The PDK used here is IHP SG13G2 with a modified .lib file: the timing, capacitance and power values were changed, while the .lef, .gds and wire RC files are unchanged. All results below are for the modified .lib, and differ from what the original PDK gives.

### config.mk
export PLATFORM = ihp-sg13g2
export DESIGN_NAME = signed_mul_seq
export DESIGN_NICKNAME = d
export VERILOG_FILES = /design/src/rtl/signed_mul_seq.sv
export SDC_FILE = /design/constraint.sdc
export NUM_CORES = 1
export LEC_CHECK = 0
export ABC_AREA = 1
export ABC_CLOCK_PERIOD_IN_PS = 2100
export BUFFER_PORTS_ARGS = -buffer_cell sg13g2_buf_4
export CORE_MARGIN = 20
export CORE_UTILIZATION = 45
export CTS_BUF_LIST = sg13g2_buf_2
export DETAILED_ROUTE_END_ITERATION = 8
export LIB_FILES = /design/modified/sg13g2_stdcell_typ_1p20V_25C.lib
export PLACE_DENSITY = 0.71
export REMOVE_ABC_BUFFERS = 1
export SLEW_MARGIN = 20
export SYNTH_ARGS = -nofsm -noshare
export SYNTH_HDL_FRONTEND = slang
export SYNTH_SLANG_ARGS = --single-unit
### constraint.sdc
create_clock -name clk -period 2.1 [get_ports clk]
set_clock_uncertainty 0.15 [all_clocks]
set_input_delay 0.315 -clock clk [delete_from_list [all_inputs] [get_ports clk]]
set_output_delay 0.315 -clock clk [all_outputs]
set_load 0.1 [all_outputs]
### src/rtl/signed_mul_seq.sv
// Sequential radix-2 Booth signed multiplier with a start/busy/done handshake.
// Optional fused addend (product = A*B + addend) is enabled by defining MUL_ADDEND_EN.
module signed_mul_seq #(
  parameter int WIDTH = 16
) (
  input  logic                 clk,
  input  logic                 rst_n,
  input  logic                 start,
  input  logic [WIDTH-1:0]     multiplicand,
  input  logic [WIDTH-1:0]     multiplier,
  input  logic [WIDTH-1:0]     addend,
  output logic                 busy,
  output logic                 done,
  output logic [2*WIDTH-1:0]   product,
  output logic                 ovf
);

  localparam int CW = $clog2(WIDTH);
  localparam logic [CW-1:0] LAST = CW'(WIDTH - 1);

  typedef enum logic [1:0] {
    IDLE,
    RUN,
    DONE
  } state_t;

  state_t             state;
  logic [WIDTH-1:0]   a_reg;
  logic [WIDTH:0]     acc;
  logic [WIDTH-1:0]   b_shift;
  logic               q_m1;
  logic [CW-1:0]      count;

  logic [WIDTH:0]     ext_a;
  logic [WIDTH:0]     sum;
  logic [WIDTH:0]     acc_next;
  logic [WIDTH-1:0]   b_next;
  logic               q_next;
  logic [2*WIDTH-1:0] raw;
  logic [2*WIDTH-1:0] result;
  logic [WIDTH:0]     result_top;
  logic               result_ovf;

`ifdef MUL_ADDEND_EN
  logic [WIDTH-1:0]   addend_reg;
`else
  logic               unused_addend;
  assign unused_addend = ^addend;
`endif

  // acc carries one guard bit so that subtracting -2^(WIDTH-1) cannot wrap
  assign ext_a = {a_reg[WIDTH-1], a_reg};

  always_comb begin
    sum = acc;
    case ({b_shift[0], q_m1})
      2'b01:   sum = acc + ext_a;
      2'b10:   sum = acc - ext_a;
      default: sum = acc;
    endcase
  end

  // Arithmetic right shift of the whole {acc, b_shift, q_m1} register
  assign acc_next = {sum[WIDTH], sum[WIDTH:1]};
  assign b_next   = {sum[0], b_shift[WIDTH-1:1]};
  assign q_next   = b_shift[0];
  assign raw      = {acc_next[WIDTH-1:0], b_next};

  always_comb begin
`ifdef MUL_ADDEND_EN
    result = raw + {{WIDTH{addend_reg[WIDTH-1]}}, addend_reg};
`else
    result = raw;
`endif
  end

  assign result_top = result[2*WIDTH-1:WIDTH-1];
  assign result_ovf = ~((&result_top) | ~(|result_top));

  always_ff @(posedge clk or negedge rst_n) begin
    if (!rst_n) begin
      state   <= IDLE;
      a_reg   <= '0;
      acc     <= '0;
      b_shift <= '0;
      q_m1    <= 1'b0;
      count   <= '0;
      busy    <= 1'b0;
      done    <= 1'b0;
      product <= '0;
      ovf     <= 1'b0;
`ifdef MUL_ADDEND_EN
      addend_reg <= '0;
`endif
    end else begin
      done <= 1'b0;
      case (state)
        IDLE, DONE: begin
          if (start) begin
            a_reg   <= multiplicand;
            b_shift <= multiplier;
            acc     <= '0;
            q_m1    <= 1'b0;
            count   <= '0;
            busy    <= 1'b1;
            state   <= RUN;
`ifdef MUL_ADDEND_EN
            addend_reg <= addend;
`endif
          end else begin
            state <= IDLE;
          end
        end
        RUN: begin
          acc     <= acc_next;
          b_shift <= b_next;
          q_m1    <= q_next;
          if (count == LAST) begin
            product <= result;
            ovf     <= result_ovf;
            count   <= '0;
            busy    <= 1'b0;
            done    <= 1'b1;
            state   <= DONE;
          end else begin
            count <= count + CW'(1);
          end
        end
        default: begin
          busy  <= 1'b0;
          state <= IDLE;
        end
      endcase
    end
  end

endmodule

### ihp-sg13g2_excerpts/config.mk
# From ihp-sg13g2/config.mk (excerpt)
# The design's config.mk overrides what is set with ?=.
export DONT_USE_CELLS += \
sg13g2_lgcp_1 \
sg13g2_sighold \
sg13g2_slgcp_1 \
sg13g2_dfrbp_2
export IO_PLACER_V ?= Metal2
export IO_PLACER_H ?= Metal3
export CORE_MARGIN ?= 17.5
export PLACE_DENSITY ?= 0.65
export MIN_ROUTING_LAYER    ?= Metal2
export MAX_ROUTING_LAYER    ?= Metal5
### ihp-sg13g2_excerpts/tech.lef
# From ihp-sg13g2/lef/sg13g2_tech.lef (excerpt)
LAYER Metal2
  TYPE ROUTING ;
  DIRECTION VERTICAL ;
  PITCH 0.48 ;
  WIDTH 0.20 ;
END Metal2
LAYER Metal3
  TYPE ROUTING ;
  DIRECTION HORIZONTAL ;
  PITCH 0.42 ;
  WIDTH 0.20 ;
END Metal3
LAYER Metal4
  TYPE ROUTING ;
  DIRECTION VERTICAL ;
  PITCH 0.48 ;
  WIDTH 0.20 ;
END Metal4
LAYER Metal5
  TYPE ROUTING ;
  DIRECTION HORIZONTAL ;
  PITCH 0.42 ;
  WIDTH 0.20 ;
END Metal5
# From ihp-sg13g2/lef/sg13g2_stdcell.lef (excerpt)
SITE CoreSite
  CLASS CORE ;
  SIZE 0.48 BY 3.78 ;
END CoreSite
### ihp-sg13g2_excerpts/setRC.tcl
# From ihp-sg13g2/setRC.tcl (excerpt)
# kohm/um and pF/um, for estimates until the routed wires are extracted.
set_layer_rc -layer Metal2 -resistance 2.53519E-03 -capacitance 1.69121E-04
set_layer_rc -layer Metal3 -resistance 1.54329E-03 -capacitance 1.82832E-04
set_layer_rc -layer Metal4 -resistance 6.31424E-04 -capacitance 1.66454E-04
set_layer_rc -layer Metal5 -resistance 6.84051E-04 -capacitance 8.57431E-05
set_wire_rc -signal -resistance 2.07259E-03 -capacitance 1.73072E-04
set_wire_rc -clock -resistance 2.48603E-03 -capacitance 1.44812E-04
### ihp-sg13g2_excerpts/modified/cells.lib
/* modified .lib (not the original values) */
/* An excerpt, not the whole library; the values are the modified ones that the flow read. Cells:
   for some kinds of gate, the type with the most instances after synthesis (run 1). Some cells of
   the worst setup path after synthesis (run 1) are included. Some of that path's arcs have their
   delay table, with only the index points near the path's slews and loads. Of an arc's conditions,
   only those that set its delay on the path are kept. Further tables are examples, with their first
   few index points only. Everything else is left out. */
/* /design/modified/sg13g2_stdcell_typ_1p20V_25C.lib (modified) */
library (sg13g2_stdcell_typ_1p20V_25C) {
  delay_model : table_lookup;
  capacitive_load_unit (1,pf);
  leakage_power_unit : "1pW";
  time_unit : "1ns";
  voltage_unit : "1V";
  input_threshold_pct_fall : 50;
  input_threshold_pct_rise : 50;
  nom_voltage : 1.2;
  output_threshold_pct_fall : 50;
  output_threshold_pct_rise : 50;
  slew_lower_threshold_pct_fall : 20;
  slew_lower_threshold_pct_rise : 20;
  slew_upper_threshold_pct_fall : 80;
  slew_upper_threshold_pct_rise : 80;
  power_lut_template (POWER_7x7ds1) {
    variable_1 : input_transition_time;
    variable_2 : total_output_net_capacitance;
  }
  lu_table_template (TIMING_DELAY_7x7ds1) {
    variable_1 : input_net_transition;
    variable_2 : total_output_net_capacitance;
  }
  power_lut_template (passive_POWER_7x1ds1) {
    variable_1 : input_transition_time;
  }
  cell (sg13g2_a21oi_1) {
    area : 9.072;
    cell_leakage_power : 127.069;
    pin (Y) {
      direction : "output";
      function : "!((A1*A2)+B1)";
      timing () {
        related_pin : "A1";
        timing_sense : negative_unate;
        timing_type : combinational;
        cell_rise (TIMING_DELAY_7x7ds1) {
          index_1 ("0.0186, 0.0966");
          index_2 ("0.001, 0.0234, 0.039");
          values ( \
            "0.0431574, 0.164407, 0.247237", \
            "0.066836, 0.194269, 0.277489" \
          );
        }
      }
    }
    pin (A1) {
      direction : "input";
      capacitance : 0.00328517;
    }
    pin (A2) {
      direction : "input";
      capacitance : 0.00332394;
    }
    pin (B1) {
      direction : "input";
      capacitance : 0.00313734;
    }
  }
  cell (sg13g2_and2_2) {
    area : 10.8864;
    cell_leakage_power : 140.914;
    pin (X) {
      direction : "output";
      function : "(A*B)";
      timing () {
        related_pin : "A";
        timing_sense : positive_unate;
        timing_type : combinational;
        cell_fall (TIMING_DELAY_7x7ds1) {
          index_1 ("0.0186, 0.0966");
          index_2 ("0.001, 0.0468");
          values ( \
            "0.0850586, 0.163231", \
            "0.131604, 0.211064" \
          );
        }
      }
    }
    pin (A) {
      direction : "input";
      capacitance : 0.00274173;
    }
    pin (B) {
      direction : "input";
      capacitance : 0.00275748;
    }
  }
  cell (sg13g2_buf_1) {
    area : 7.2576;
    cell_leakage_power : 119.142;
    pin (X) {
      direction : "output";
      function : "A";
      timing () {
        related_pin : "A";
        timing_sense : positive_unate;
        timing_type : combinational;
        cell_rise (TIMING_DELAY_7x7ds1) {
          index_1 ("0.0186, 0.0966");
          index_2 ("0.001, 0.0234, 0.039");
          values ( \
            "0.0477129, 0.110702, 0.152535", \
            "0.0796553, 0.143259, 0.18516" \
          );
        }
      }
    }
    pin (A) {
      direction : "input";
      capacitance : 0.00282924;
    }
  }
  cell (sg13g2_dfrbpq_1) {
    area : 48.9888;
    cell_leakage_power : 612.619;
    pin (Q) {
      direction : "output";
      function : "IQ";
      timing () {
        related_pin : "CLK";
        timing_sense : non_unate;
        timing_type : rising_edge;
        cell_fall (TIMING_DELAY_7x7ds1) {
          index_1 ("0.0186, 0.0966, 0.174");
          index_2 ("0.001, 0.0234");
          values ( \
            "0.157371, 0.2133", \
            "0.195732, 0.25179", \
            "0.221521, 0.277549" \
          );
        }
      }
    }
    pin (CLK) {
      direction : "input";
      capacitance : 0.00398834;
      internal_power () {
        rise_power (passive_POWER_7x1ds1) {
          index_1 ("0.0186, 0.0966");
          values ( \
            "0.0102735, 0.00991427" \
          );
        }
      }
    }
    pin (D) {
      direction : "input";
      capacitance : 0.00204425;
    }
    pin (RESET_B) {
      direction : "input";
      capacitance : 0.00732479;
    }
    ff (IQ,IQN) {
      clear : "RESET_B'";
      clocked_on : "CLK";
      next_state : "D";
    }
  }
  cell (sg13g2_inv_1) {
    area : 5.4432;
    cell_leakage_power : 43.4722;
    pin (Y) {
      direction : "output";
      function : "!(A)";
      timing () {
        related_pin : "A";
        timing_sense : negative_unate;
        timing_type : combinational;
        cell_rise (TIMING_DELAY_7x7ds1) {
          index_1 ("0.0186, 0.0966");
          index_2 ("0.001, 0.0234");
          values ( \
            "0.0137783, 0.0568809", \
            "0.0266884, 0.0853439" \
          );
        }
      }
    }
    pin (A) {
      direction : "input";
      capacitance : 0.0028101;
    }
  }
  cell (sg13g2_mux2_1) {
    area : 18.144;
    cell_leakage_power : 238.949;
    pin (X) {
      direction : "output";
      function : "(!S*A0)+(S*A1)";
      timing () {
        related_pin : "A0";
        timing_sense : positive_unate;
        timing_type : combinational;
        cell_rise (TIMING_DELAY_7x7ds1) {
          index_1 ("0.0186, 0.0966, 0.174");
          index_2 ("0.001, 0.0234, 0.039");
          values ( \
            "0.0544337, 0.103091, 0.133675", \
            "0.0789026, 0.127789, 0.15844", \
            "0.0955535, 0.145055, 0.175805" \
          );
        }
      }
    }
    pin (A0) {
      direction : "input";
      capacitance : 0.00389277;
    }
    pin (A1) {
      direction : "input";
      capacitance : 0.00403845;
    }
    pin (S) {
      direction : "input";
      capacitance : 0.00707043;
    }
  }
  cell (sg13g2_nand2_1) {
    area : 7.2576;
    cell_leakage_power : 54.4346;
    pin (Y) {
      direction : "output";
      function : "!(A*B)";
      internal_power () {
        related_pin : "B";
        rise_power (POWER_7x7ds1) {
          index_1 ("0.0186, 0.0966");
          index_2 ("0.001, 0.0234");
          values ( \
            "0.00193733, 0.00208386", \
            "0.00178582, 0.00194866" \
          );
        }
      }
    }
    pin (A) {
      direction : "input";
      capacitance : 0.00314566;
    }
    pin (B) {
      direction : "input";
      capacitance : 0.00324615;
    }
  }
  cell (sg13g2_nand3_1) {
    area : 9.072;
    pin (Y) {
      direction : "output";
      function : "!(A*B*C)";
      timing () {
        related_pin : "B";
        timing_sense : negative_unate;
        timing_type : combinational;
        cell_fall (TIMING_DELAY_7x7ds1) {
          index_1 ("0.0966, 0.174");
          index_2 ("0.001, 0.0234");
          values ( \
            "0.0991261, 0.278831", \
            "0.120546, 0.318264" \
          );
        }
      }
    }
    pin (A) {
      direction : "input";
      capacitance : 0.00313895;
    }
    pin (B) {
      direction : "input";
      capacitance : 0.00328034;
    }
    pin (C) {
      direction : "input";
      capacitance : 0.0032473;
    }
  }
  cell (sg13g2_nor2_1) {
    area : 7.2576;
    cell_leakage_power : 96.1913;
    pin (Y) {
      direction : "output";
      function : "!(A+B)";
    }
    pin (A) {
      direction : "input";
      capacitance : 0.0040137;
    }
    pin (B) {
      direction : "input";
      capacitance : 0.00385316;
    }
  }
  cell (sg13g2_nor3_2) {
    area : 16.3296;
    pin (Y) {
      direction : "output";
      function : "!(A+B+C)";
      timing () {
        related_pin : "A";
        timing_sense : negative_unate;
        timing_type : combinational;
        cell_rise (TIMING_DELAY_7x7ds1) {
          index_1 ("0.0966, 0.174");
          index_2 ("0.001, 0.0468");
          values ( \
            "0.0797079, 0.253572", \
            "0.092211, 0.271831" \
          );
        }
      }
    }
    pin (A) {
      direction : "input";
      capacitance : 0.00760279;
    }
    pin (B) {
      direction : "input";
      capacitance : 0.00759238;
    }
    pin (C) {
      direction : "input";
      capacitance : 0.00735484;
    }
  }
  cell (sg13g2_o21ai_1) {
    area : 9.072;
    cell_leakage_power : 100.046;
    pin (Y) {
      direction : "output";
      function : "!((A1+A2)*B1)";
      timing () {
        related_pin : "A2";
        timing_sense : negative_unate;
        timing_type : combinational;
        cell_rise (TIMING_DELAY_7x7ds1) {
          index_1 ("0.0186, 0.0966, 0.174");
          index_2 ("0.001, 0.0234");
          values ( \
            "0.0403538, 0.149291", \
            "0.0606492, 0.173874", \
            "0.074894, 0.197889" \
          );
        }
      }
      internal_power () {
        related_pin : "B1";
        rise_power (POWER_7x7ds1) {
          index_1 ("0.0186, 0.0966, 0.174");
          index_2 ("0.001, 0.0234");
          values ( \
            "0.00286539, 0.00373432", \
            "0.0026059, 0.00333497", \
            "0.00285678, 0.00309022" \
          );
        }
      }
    }
    pin (A1) {
      direction : "input";
      capacitance : 0.00441673;
    }
    pin (A2) {
      direction : "input";
      capacitance : 0.00437619;
    }
    pin (B1) {
      direction : "input";
      capacitance : 0.00420462;
    }
  }
  cell (sg13g2_xnor2_1) {
    area : 14.5152;
    cell_leakage_power : 210.348;
    pin (Y) {
      direction : "output";
      function : "!(A^B)";
      timing () {
        related_pin : "B";
        timing_sense : positive_unate;
        timing_type : combinational;
        when : "A";
        cell_fall (TIMING_DELAY_7x7ds1) {
          index_1 ("0.0186, 0.0966");
          index_2 ("0.001, 0.0234");
          values ( \
            "0.0561131, 0.127288", \
            "0.0810872, 0.154144" \
          );
        }
      }
    }
    pin (A) {
      direction : "input";
      capacitance : 0.00556557;
    }
    pin (B) {
      direction : "input";
      capacitance : 0.00503743;
    }
  }
}
(results with the modified .lib)
Cells and area after synthesis (run 1), for the excerpt's cell types
- cells by type (cell ; number ; area (µm²)):
    dfrbpq_1 ; 90 ; 4409.0
    o21ai_1 ; 85 ; 771.1
    inv_1 ; 70 ; 381.0
    nand2_1 ; 67 ; 486.3
    nor2_1 ; 58 ; 420.9
    a21oi_1 ; 27 ; 244.9
    xnor2_1 ; 26 ; 377.4
    buf_1 ; 23 ; 166.9
    mux2_1 ; 10 ; 181.4
    nand3_1 ; 5 ; 45.4
    nor3_2 ; 3 ; 49.0
    and2_2 ; 2 ; 21.8
    other types (18) ; 90 ; 1043.0
    total ; 556 ; 8598.2

Cell delays on the worst setup path before layout (run 1)
Ideal clock, no wire load.
- path kind: register to register
- launch clock arrival: 0.0000 ns
- arc by arc (cell ; pins ; transitions ; slew at the input (ns) ; load (pF) ; cell delay (ns) ; arrival at the output (ns)):
    dfrbpq_1 ; CLK -> Q ; rise -> fall ; 0.0000 ; 0.0144 ; 0.1818 ; 0.1818
    nor3_2 ; B -> Y ; fall -> rise ; 0.0541 ; 0.0104 ; 0.0993 ; 0.2811
    nand3_1 ; A -> Y ; rise -> fall ; 0.0890 ; 0.0139 ; 0.1893 ; 0.4704
    nor4_2 ; D -> Y ; fall -> rise ; 0.1786 ; 0.0102 ; 0.1369 ; 0.6073
    nand2_2 ; A -> Y ; rise -> fall ; 0.1371 ; 0.0203 ; 0.1389 ; 0.7462
    nor2_2 ; B -> Y ; fall -> rise ; 0.1112 ; 0.0072 ; 0.0648 ; 0.8110
    nor2_1 ; B -> Y ; rise -> fall ; 0.0533 ; 0.0050 ; 0.0358 ; 0.8468
    xnor2_1 ; B -> Y ; fall -> fall ; 0.0279 ; 0.0055 ; 0.0733 ; 0.9201
    nand2b_2 ; A_N -> Y ; fall -> fall ; 0.0424 ; 0.0090 ; 0.1424 ; 1.0625
    and2_2 ; A -> X ; fall -> fall ; 0.0558 ; 0.0085 ; 0.1201 ; 1.1827
    xnor2_1 ; A -> Y ; fall -> fall ; 0.0371 ; 0.0041 ; 0.0727 ; 1.2553
    o21ai_1 ; A2 -> Y ; fall -> rise ; 0.0368 ; 0.0144 ; 0.1106 ; 1.3660
    nand3_1 ; B -> Y ; rise -> fall ; 0.1239 ; 0.0077 ; 0.1622 ; 1.5282
    nor3_2 ; A -> Y ; fall -> rise ; 0.1216 ; 0.0062 ; 0.1037 ; 1.6319
    nand2_2 ; A -> Y ; rise -> fall ; 0.0719 ; 0.0072 ; 0.0720 ; 1.7039
    nor2_2 ; B -> Y ; fall -> rise ; 0.0594 ; 0.0043 ; 0.0445 ; 1.7484
    o21ai_1 ; B1 -> Y ; rise -> fall ; 0.0366 ; 0.0043 ; 0.0344 ; 1.7828
    o21ai_1 ; A1 -> Y ; fall -> rise ; 0.0334 ; 0.0046 ; 0.0674 ; 1.8502
    o21ai_1 ; A2 -> Y ; rise -> fall ; 0.0605 ; 0.0021 ; 0.0390 ; 1.8893
- data arrival time: 1.8893 ns
- data required time: 1.8270 ns
- setup slack: -0.0623 ns

(results with the modified .lib)
==> reports/metrics.csv, run 1 <==
stage,metric,value,unit
clocking,clock transition at the registers of the reported paths,0.08,ns
worst_setup_path,Critical Path Start Type,register,
synth,most frequent cell after synthesis,dfrbpq_1,
floorplan,chip height,178,µm
cells_and_area,Largest register FFs,32,
worst_setup_path,critical path class,register to register,
worst_setup_path,worst reg2reg path startpoint,a_reg[0],
detailed_routing,via count,4322,
synth,most frequent cells after synthesis,"dfrbpq_1, o21ai_1, inv_1",
clocking,clock sink count,90,
detailed_routing,drt via density,5.47,
global_route,Tot GR Track Use,7.31,%
timing,Slew @ Worst Pin,0.325,ns
global_route,largest net degree at the start of global routing,17,
clocking,CTS Buffer Depth,2,
floorplan,Initial Util,47.2,%
synth,post-synth top area share,51.3,%
worst_setup_path,beginning of the critical path,a_reg[0],
clocking,H-tree depth,4,
timing,Max Freq,0.405,GHz
timing,Final Hold Vio Count,0,
synth,post-synth cell types,30,
timing,fin crit share,118,%
timing,Min Hold Slack,0.0333,ns
worst_hold_path,Worst Hold Class,input pin to register,
floorplan,DIE AREA,0.0318,mm²
timing,slew margin rel.,87.0,%
cells_and_area,Largest Register,product,
floorplan,Die Wd,178,µm
cells_and_area,"Net count, final",837,
cells_and_area,share of layout cells above drive strength 1,20.1,%
worst_setup_path,"most used cell, CP",o21ai_1,
global_route,vias in the first global route,4444,
global_route,first-pass GRT wire length,27300,µm
clocking,worst-skew pair later-pin latency,0.35,ns
floorplan,CORE AREA,0.0182,mm²
timing,Final Setup Violations,13,
floorplan,n_taps,0,
synth,sequential share of the synthesized area,51.3,%
detailed_routing,DRT antenna net count,0,
timing,setup TNS,-2.82,ns
placement,GP Congestion,0.477,
detailed_routing,1st-iter DRT viols,143,
worst_hold_path,hold_sp,multiplier[0],
worst_setup_path,crit-path cells,"nor3_2, nand3_1, buf_2, nor4_2, nand2_2, buf_2, nor2_2, nor2_1, xnor2_1, nand2b_2, and2_2, nor2b_2, o21ai_1, o21ai_1, a21oi_2, nor3_1, inv_1, nor2b_2, xnor2_1, inv_1, nor2_1, o21ai_1",
clocking,Num CTS Buffers,17,
timing,RSZ-0062 raised after global routing,yes,
synth,Yosys reg bits,90,
worst_setup_path,Setup crit end kind,register,
worst_setup_path,Critical Path Fanout Max,3,
synth,Synth area leader,dfrbpq_1,
cells_and_area,# diodes,0,
synth,Post-Synthesis Cells,556,
worst_setup_path,Crit path largest cell delay,0.22,ns
status,failing checks,"max-fanout violations, negative setup slack",
cells_and_area,Final Cell Area,0.0112,mm²
floorplan,num ports,86,
flow_run,max-cap violation count,0,
placement,hpwl dp,13400,µm
worst_setup_path,Worst Path Required,2.18,ns
synth,mapped cell area,0.00860,mm²
clocking,CTS root buf,buf_2,
timing,final worst setup slack,-0.369,ns
global_route,grt ovf,0,
global_route,initial antenna violation count,0,
worst_setup_path,Critical Path AT,2.55,ns
detailed_routing,final wirelength,17100,µm
floorplan,Site Rows,35,
placement,pre-CTS setup slack,-0.333,ns
detailed_routing,post-DR wirelength/cell,21.7,µm
synth,Synth Flop Type,dfrbpq_1,
synth,number of synthesis warnings,1,
timing,max-fanout violation count,1,
timing,max-slew violations,0,
status,outcome,"complete, but fails checks",
clocking,CTS tree,done,
timing,min cycle time layout,2.47,ns
synth,Syn Area/Cell,15.5,µm²
detailed_routing,drt pass-1 iters,4,
cells_and_area,"Area growth, synth to finish",30.8,%
placement,Placed Area,0.0104,mm²
synth,Area contributors post-synth,"dfrbpq_1, o21ai_1, nand2_1",
placement,Port Buf Inserts,69,
worst_setup_path,"Slowest-stage cell, CP",dfrbpq_2,
detailed_routing,drc violations,0,
==> final timing paths <==
path | end | slack, ns | cells after the start
worst max-delay path | ovf | -0.37 | 22
worst min-delay path | b_shift[0] | 0.03 | 3
worst max register to register | ovf | -0.37 | 22
worst min register to register | product[6] | 0.15 | 2
max in group asynchronous | acc[6] | 0.85 | 4
min in group asynchronous | product[10] | 0.38 | 2
==> layout make-up <==
class | count | area [µm²]
inverter | 71 | 390
sequential | 90 | 4410
clock buffer | 23 | 209
fill | 929 | 6980
timing repair buffer | 235 | 2540
multi-input combinational | 371 | 3700
==> logic make-up (layout without fill, tap and decap cells) <==
logic type,count (synthesis),after routing,share of synthesized area [%]
DFF,90,90,51.3
xor gates and xnor gates,37,37,6.25
buffers and inverters,95,329,6.63
AOI/OAI and AO/OA,134,134,15.2
and+or+nand+nor,190,190,18.5
muxes,10,10,2.11
==> placed cells by master, fill, tap and decap left out <==
master         count
buf_2             39
nand2_1           57
buf_4             69
nor2b_2            6
nand2b_1          10
a21oi_1           25
buf_1            118
dlygate4sd3_1     30
a22oi_1            7
nor2_1            56
nor3_1            13
nor2_2             5
nand4_1            1
nand2b_2           5
nand3_1            5
inv_2              2
nor2b_1            5
nor3_2             3
inv_1             69
nand2_2           17
a21o_1             2
mux2_1            10
buf_8              2
a21oi_2            6
dfrbpq_1          89
xnor2_1           26
a221oi_1           9
and2_2             2
xor2_1            11
dfrbpq_2           1
o21ai_1           85
nor4_2             2
nor4_1             2
and2_1             1
==> per-layer routing <==
layer	track usage, %	part of all wire (%)	vias up	routed length [µm]
Metal4	0	2.8	0	481
Metal2	19.6	57	1897	9820
Metal1	-	-	2339	-
Metal3	10.7	40	86	6840
Metal5	0	0	-	0
==> critical path: cells and delay by family, from the launching register on <==
family                    cells  cell delay (ns)
AOI/OAI and AO/OA             4             0.32
buffers and inverters         4             0.30
DFF                           1             0.22
and+or+nand+nor              12             1.19
xor gates and xnor gates      2             0.17
==> through the flow <==
step | util (%) | instances
after floorplan | - | 532
after global placement | 56.9 | 729
after detailed placement | 56.9 | 729
after CTS | 59.9 | 774
after global routing | 61.7 | 790
final | 61.7 | 790
==> repair_timing <==
action                                 in CTS  in global routing
endpoints found under the hold margin      18                 12
setup endpoints to repair                  14                 19
setup buffers                               4                  6
gates resized for setup                     3                 29
pin swaps                                   1                  8
hold buffers                               18                 12
Power of run 1 is left out: the tool's default activity adds up to more than one toggle a clock period on the data nets, which glitch-free logic cannot reach.
==> inputs of run 2 (changes only) <==
--- a/config.mk
+++ b/config.mk
@@ -7,7 +7,7 @@
 export LEC_CHECK = 0
 export ABC_AREA = 1
 export ABC_CLOCK_PERIOD_IN_PS = 2100
-export BUFFER_PORTS_ARGS = -buffer_cell sg13g2_buf_4
+export BUFFER_PORTS_ARGS = -buffer_cell sg13g2_buf_2
 export CORE_MARGIN = 20
 export CORE_UTILIZATION = 45
 export CTS_BUF_LIST = sg13g2_buf_2
(results with the modified .lib)
==> run 2 against run 1 <==
Final cell count rose by 1.3%; via count rose by 3.8%; count of clock-buffer cells in the layout did not move; the flow still finishes with violations (max-fanout violations, negative setup slack); critical path depth fell by 2; utilization fell by 1.5 points; largest cell class unchanged; sequential cell count did not move.
==> reports/metrics.csv, run 2 (synthesis gave the netlist of run 1 again) <==
stage,metric,value,unit,change
global_route,initial antenna violation count,0,,unchanged
cells_and_area,# diodes,0,,unchanged
timing,min cycle time layout,2.45,ns,was 2.47 ns
clocking,clock transition at the registers of the reported paths,0.09,ns,was 0.08 ns
cells_and_area,share of layout cells above drive strength 1,19.8,%,was 20.1%
cells_and_area,most frequent cells in the layout,"buf_1, buf_2, dfrbpq_1",,"was buf_1, dfrbpq_1, o21ai_1"
detailed_routing,post-DR wirelength/cell,22.0,µm,was 21.7 µm
timing,Final Setup Violations,13,,unchanged
detailed_routing,drt via density,5.61,,was 5.47
timing,RSZ-0062 raised after global routing,yes,,unchanged
floorplan,Site Rows,35,,unchanged
placement,GP Congestion,0.475,,was 0.477
global_route,first-pass GRT wire length,27500,µm,was 27300 µm
global_route,Tot GR Track Use,7.46,%,was 7.31%
floorplan,Initial Util,47.2,%,unchanged
clocking,CTS root buf,buf_2,,unchanged
detailed_routing,1st-iter DRT viols,161,,was 143
cells_and_area,"Net count, final",847,,was 837
timing,Slew @ Worst Pin,0.295,ns,was 0.325 ns
worst_setup_path,"Slowest-stage cell, CP",dfrbpq_2,,unchanged
placement,pre-CTS setup slack,-0.321,ns,was -0.333 ns
status,outcome,"complete, but fails checks",,unchanged
worst_setup_path,Crit path largest cell delay,0.22,ns,about the same
timing,slew margin rel.,88.2,%,was 87.0%
placement,hpwl dp,13400,µm,about the same
detailed_routing,via count,4487,,was 4322
cells_and_area,"commonest non-fill, non-tap cell in the layout",buf_1,,unchanged
global_route,largest net degree at the start of global routing,17,,unchanged
timing,Max Freq,0.409,GHz,was 0.405 GHz
cells_and_area,Largest Register,product,,unchanged
clocking,CTS tree,done,,unchanged
worst_setup_path,Critical Path Fanout Max,3,,unchanged
floorplan,num ports,86,,unchanged
worst_setup_path,Critical Path AT,2.54,ns,was 2.55 ns
clocking,CTS Buffer Depth,2,,unchanged
detailed_routing,Metal2 WL,9950,µm,was 9820 µm
global_route,vias in the first global route,4482,,was 4444
detailed_routing,DRT antenna net count,0,,unchanged
detailed_routing,Metal4 wire length,722,µm,was 481 µm
floorplan,n_taps,0,,unchanged
detailed_routing,drt pass-1 iters,4,,unchanged
cells_and_area,Largest register FFs,32,,unchanged
cells_and_area,final core utilization,60.2,%,was 61.7%
clocking,Num CTS Buffers,17,,unchanged
floorplan,chip height,178,µm,unchanged
floorplan,Die Wd,178,µm,unchanged
detailed_routing,final wirelength,17600,µm,was 17100 µm
status,failing checks,"max-fanout violations, negative setup slack",,unchanged
detailed_routing,Metal3 WL,6940,µm,was 6840 µm
cells_and_area,fillers,1010,,was 929
cells_and_area,"Area growth, synth to finish",27.6,%,was 30.8%
worst_setup_path,crit-path cells,"nor3_2, nand3_1, buf_2, nor4_2, nand2_2, buf_2, nor4_2, a21oi_2, o21ai_1, xnor2_1, nand2b_2, and2_2, a21oi_2, nor3_1, inv_1, nor2b_2, xnor2_1, inv_1, nor2_1, o21ai_1",,"was nor3_2, nand3_1, buf_2, nor4_2, nand2_2, buf_2, nor2_2, nor2_1, xnor2_1, nand2b_2, and2_2, nor2b_2, o21ai_1, o21ai_1, a21oi_2, nor3_1, inv_1, nor2b_2, xnor2_1, inv_1, nor2_1, o21ai_1"
flow_run,max-cap violation count,0,,unchanged
clocking,H-tree depth,4,,unchanged
worst_setup_path,Setup crit end kind,register,,unchanged
floorplan,CORE AREA,0.0182,mm²,unchanged
worst_setup_path,Critical Path Start Type,register,,unchanged
clocking,clock sink count,90,,unchanged
clocking,worst-skew pair later-pin latency,0.35,ns,about the same
detailed_routing,drc violations,0,,unchanged
timing,fin crit share,116,%,was 118%
timing,max-slew violations,0,,unchanged
worst_setup_path,critical path class,register to register,,unchanged
cells_and_area,Post-Layout Cell Count,800,,was 790
timing,Final Hold Vio Count,0,,unchanged
timing,final worst setup slack,-0.346,ns,was -0.369 ns
worst_setup_path,Worst Path Required,2.19,ns,was 2.18 ns
worst_hold_path,Worst Hold Class,input pin to asynchronous set/reset pin,,was input pin to register
floorplan,DIE AREA,0.0318,mm²,unchanged
global_route,grt ovf,0,,unchanged
placement,# placed instances,735,,was 729
placement,Port Buf Inserts,69,,unchanged
timing,max-fanout violation count,1,,unchanged
run 2: worst max-delay path: cells and delay by family (launching register included):
kind / cells / cell delay [ns]
xor gates and xnor gates: 2 / 0.21
and+or+nand+nor: 10 / 1.13
AOI/OAI and AO/OA: 4 / 0.30
DFF: 1 / 0.22
buffers and inverters: 4 / 0.30
run 2: stage by stage:
step	setup TNS (ns)	cell area [µm²]	hold slack (ns)
2_1_floorplan	-22.73	8420	0.119
3_3_place_gp	-1.51	10100	0.130
3_5_place_dp	-2.41	10100	0.135
4_1_cts	-2.63	10800	0.0124
5_1_grt	-5.24	11000	0.0309
6_report	-2.52	11000	0.0843
run 2: final cells by class:
cell class	count	area [µm²]	share of cell area [%]
inverter	71	392	3.57
multi-input combinational	371	3700	33.7
sequential	90	4410	40.2
clock buffer	23	209	1.90
timing repair buffer	245	2260	20.6
run 2: layer usage:
layer	vias up	track usage (%)	part of all wire, %
Metal4	2	0	4.1
Metal1	2364	-	-
Metal3	119	10.8	39
Metal2	2002	20.1	57
Metal5	-	0	0.0057
run 2: worst paths after layout:
kind | startpoint | to | slack, ns | cells past startpoint
worst max-delay path | a_reg[0] | ovf | -0.35 | 20
worst min-delay path | rst_n | b_shift[7] | 0.08 | 1
worst max register to register | a_reg[0] | ovf | -0.35 | 20
worst min register to register | b_shift[11] | product[10] | 0.15 | 2
max in group asynchronous | rst_n | product[24] | 1.16 | 3
min in group clk | b_shift[11] | product[10] | 0.15 | 2
run 2: what timing repair did:
action                                  CTS  global route
setup buffers                             6             9
pin swaps                                 4             9
resized for setup                        14            21
hold buffers                             30             2
endpoints found under the setup margin   13            18
endpoints found under the hold margin    30             2
Power of run 2 is left out for the same reason.
==> inputs of run 3 (changes only) <==
--- a/config.mk
+++ b/config.mk
@@ -9,11 +9,11 @@
 export ABC_CLOCK_PERIOD_IN_PS = 2100
 export BUFFER_PORTS_ARGS = -buffer_cell sg13g2_buf_2
 export CORE_MARGIN = 20
-export CORE_UTILIZATION = 45
+export CORE_UTILIZATION = 52
 export CTS_BUF_LIST = sg13g2_buf_2
 export DETAILED_ROUTE_END_ITERATION = 8
 export LIB_FILES = /design/modified/sg13g2_stdcell_typ_1p20V_25C.lib
-export PLACE_DENSITY = 0.71
+export PLACE_DENSITY = 0.8
 export REMOVE_ABC_BUFFERS = 1
 export SLEW_MARGIN = 20
 export SYNTH_ARGS = -nofsm -noshare
(results with the modified .lib)
==> run 3 against run 2 <==
The flow still finishes with violations (max-fanout violations, negative setup slack); sequential cell count stayed put; worst hold slack worse by 0.059 ns; maximum frequency is 1.0% lower; register-to-register slack worse by 0.03 ns; sequential share of layout area is 0.14 points higher; via count is 0.85% higher; die area is 11% lower; wire length is 1.1% lower.
==> reports/metrics.csv, run 3 (synthesis gave the netlist of run 1 again) <==
stage,metric,value,unit,change
detailed_routing,1st-iter DRT viols,284,,was 161
floorplan,num ports,86,,unchanged
floorplan,Die Wd,169,µm,was 178 µm
timing,Final Hold Vio Count,0,,unchanged
worst_hold_path,hold depth,3,,
detailed_routing,top sig layer,Metal4,,was Metal5
detailed_routing,DRT antenna net count,0,,unchanged
worst_setup_path,Setup crit end kind,register,,unchanged
global_route,first-pass GRT wire length,27400,µm,was 27500 µm
worst_setup_path,"Slowest-stage cell, CP",dfrbpq_1,,was dfrbpq_2
global_route,Tot GR Track Use,8.22,%,was 7.46%
worst_setup_path,Critical Path Fanout Max,3,,unchanged
cells_and_area,# diodes,0,,unchanged
cells_and_area,"Net count, final",839,,was 847
worst_setup_path,"most used cell, CP",o21ai_1,,
worst_hold_path,Worst Hold Class,input pin to register,,was input pin to asynchronous set/reset pin
timing,Max Freq,0.405,GHz,was 0.409 GHz
placement,hpwl dp,13300,µm,was 13400 µm
detailed_routing,final wirelength,17400,µm,was 17600 µm
timing,max-slew violations,0,,unchanged
clocking,H-tree depth,4,,unchanged
clocking,CTS Buffer Depth,2,,unchanged
global_route,initial antenna violation count,0,,unchanged
placement,GP Congestion,0.499,,was 0.475
worst_setup_path,Worst setup endpoint,ovf,,unchanged
timing,final worst setup slack,-0.372,ns,was -0.346 ns
floorplan,n_taps,0,,unchanged
worst_setup_path,Critical Path Start Type,register,,unchanged
worst_setup_path,critical path class,register to register,,unchanged
global_route,vias in the first global route,4462,,was 4482
worst_setup_path,worst reg2reg path startpoint,q_m1,,was a_reg[0]
clocking,clock transition at the registers of the reported paths,0.08,ns,was 0.09 ns
timing,Final Setup Violations,14,,was 13
flow_run,max-cap violation count,0,,unchanged
timing,max-fanout violation count,1,,unchanged
global_route,largest net degree at the start of global routing,17,,unchanged
cells_and_area,Largest register FFs,32,,unchanged
worst_setup_path,r2r setup slk,-0.37,ns,was -0.35 ns
floorplan,DIE AREA,0.0284,mm²,was 0.0318 mm²
cells_and_area,"Area growth, synth to finish",27.1,%,was 27.6%
timing,RSZ-0062 raised after global routing,yes,,unchanged
worst_setup_path,Buf/Inv on CP,4,,unchanged
worst_setup_path,Critical Path AT,2.56,ns,was 2.54 ns
detailed_routing,drt via density,5.71,,was 5.61
clocking,Num CTS Buffers,17,,unchanged
cells_and_area,Final Cell Area,0.0109,mm²,was 0.0110 mm²
floorplan,CORE AREA,0.0160,mm²,was 0.0182 mm²
global_route,grt ovf,0,,unchanged
detailed_routing,Metal2 WL,9990,µm,was 9950 µm
timing,Min Hold Slack,0.0256,ns,was 0.0843 ns
placement,Placed Area,0.00996,mm²,was 0.0101 mm²
worst_setup_path,worst r2r dst,ovf,,unchanged
timing,slew margin rel.,87.2,%,was 88.2%
detailed_routing,drt pass-1 iters,4,,unchanged
worst_setup_path,crit-path cells,"nor2_2, buf_1, nor2_1, xnor2_1, xnor2_1, inv_1, o21ai_1, a21oi_2, o21ai_1, buf_1, o21ai_1, xnor2_1, nor2_1, a21oi_2, buf_1, nor3_1, nand3_1, nor3_2, nand2_2, nor2_2, o21ai_1, o21ai_1, o21ai_1",,"was nor3_2, nand3_1, buf_2, nor4_2, nand2_2, buf_2, nor4_2, a21oi_2, o21ai_1, xnor2_1, nand2b_2, and2_2, a21oi_2, nor3_1, inv_1, nor2b_2, xnor2_1, inv_1, nor2_1, o21ai_1"
worst_setup_path,Worst Path Required,2.19,ns,about the same
timing,min cycle time layout,2.47,ns,was 2.45 ns
timing,Slew @ Worst Pin,0.322,ns,was 0.295 ns
timing,setup TNS,-2.77,ns,was -2.52 ns
worst_setup_path,Crit path largest cell delay,0.25,ns,was 0.22 ns
timing,fin crit share,118,%,was 116%
floorplan,Initial Util,53.8,%,was 47.2%
cells_and_area,share of layout cells above drive strength 1,20.3,%,was 19.8%
status,failing checks,"max-fanout violations, negative setup slack",,unchanged
status,outcome,"complete, but fails checks",,unchanged
detailed_routing,drc violations,0,,unchanged
detailed_routing,Metal3 WL,6720,µm,was 6940 µm
detailed_routing,Metal4 wire length,702,µm,was 722 µm
worst_setup_path,Worst R2R Path Depth,23,,was 20
clocking,worst-skew pair later-pin latency,0.36,ns,was 0.35 ns
placement,Port Buf Inserts,69,,unchanged
cells_and_area,most frequent cells in the layout,"buf_1, buf_2, dfrbpq_1",,unchanged
worst_setup_path,cell count along the critical path,23,,was 20
floorplan,chip height,169,µm,was 178 µm
cells_and_area,"commonest non-fill, non-tap cell in the layout",buf_1,,unchanged
floorplan,Site Rows,33,,was 35
clocking,CTS tree,done,,unchanged
cells_and_area,fillers,764,,was 1010
worst_setup_path,Top Family by Delay on Critical Path,simple AND/OR/NAND/NOR gates,,unchanged
clocking,CTS root buf,buf_2,,unchanged
detailed_routing,post-DR wirelength/cell,22.0,µm,about the same
cells_and_area,Largest Register,product,,unchanged
detailed_routing,via count,4525,,was 4487
worst_setup_path,beginning of the critical path,q_m1,,was a_reg[0]
clocking,clock sink count,90,,unchanged
cells_and_area,final core utilization,68.4,%,was 60.2%
run 3: how the worst min path moves through the flow:
| stage | from | slack (ns) | end |
|---|---|---|---|
| 5_1_grt | multiplier[13] | -0.001 | b_shift[13] |
| 6_report | multiplier[13] | 0.03 | b_shift[13] |
| 3_3_place_gp | b_shift[4] | 0.12 | product[3] |
| 3_5_place_dp | b_shift[5] | 0.13 | product[4] |
| 2_1_floorplan | b_shift[11] | 0.12 | product[10] |
| 4_1_cts | multiplier[5] | 0.0004 | b_shift[5] |
run 3: stage by stage:
step	cells	worst slack, ns
final	792	-0.372
after global routing	792	-0.595
after CTS	776	-0.286
after detailed placement	724	-0.326
after global placement	724	-0.240
after floorplan	532	-0.900
run 3: repair_timing:
| item | in CTS | in global routing |
|---|---|---|
| setup endpoints to repair | 14 | 19 |
| cloned | 0 | 0 |
| setup buffers | 9 | 13 |
| resized for setup | 14 | 23 |
| hold endpoints to repair | 22 | 8 |
| pin swaps | 9 | 24 |
| hold buffers | 22 | 8 |
run 3: worst register-to-register path, stage by stage (launching register included):
cell	delay [ns]
dfrbpq_1	0.25
nor2_2	0.05
buf_1	0.10
nor2_1	0.07
xnor2_1	0.10
xnor2_1	0.10
inv_1	0.03
o21ai_1	0.09
a21oi_2	0.08
o21ai_1	0.13
buf_1	0.11
o21ai_1	0.07
xnor2_1	0.09
nor2_1	0.09
a21oi_2	0.06
buf_1	0.09
nor3_1	0.10
nand3_1	0.16
nor3_2	0.11
nand2_2	0.08
nor2_2	0.05
o21ai_1	0.04
o21ai_1	0.08
o21ai_1	0.05
run 3: metal layers:
| layer | GRT usage (%) | vias to the layer above |
|---|---|---|
| Metal1 | - | 2349 |
| Metal4 | 0.145 | 0 |
| Metal3 | 11.6 | 133 |
| Metal5 | 0 | - |
| Metal2 | 22.5 | 2043 |
run 3: cell type report:
class / instances / area, µm² / area share [%]
multi-input combinational: 371 / 3720 / 34.0
clock buffer: 23 / 209 / 1.91
timing repair buffer: 237 / 2200 / 20.1
inverter: 71 / 390 / 3.57
sequential: 90 / 4410 / 40.4
Power of run 3 is left out for the same reason.
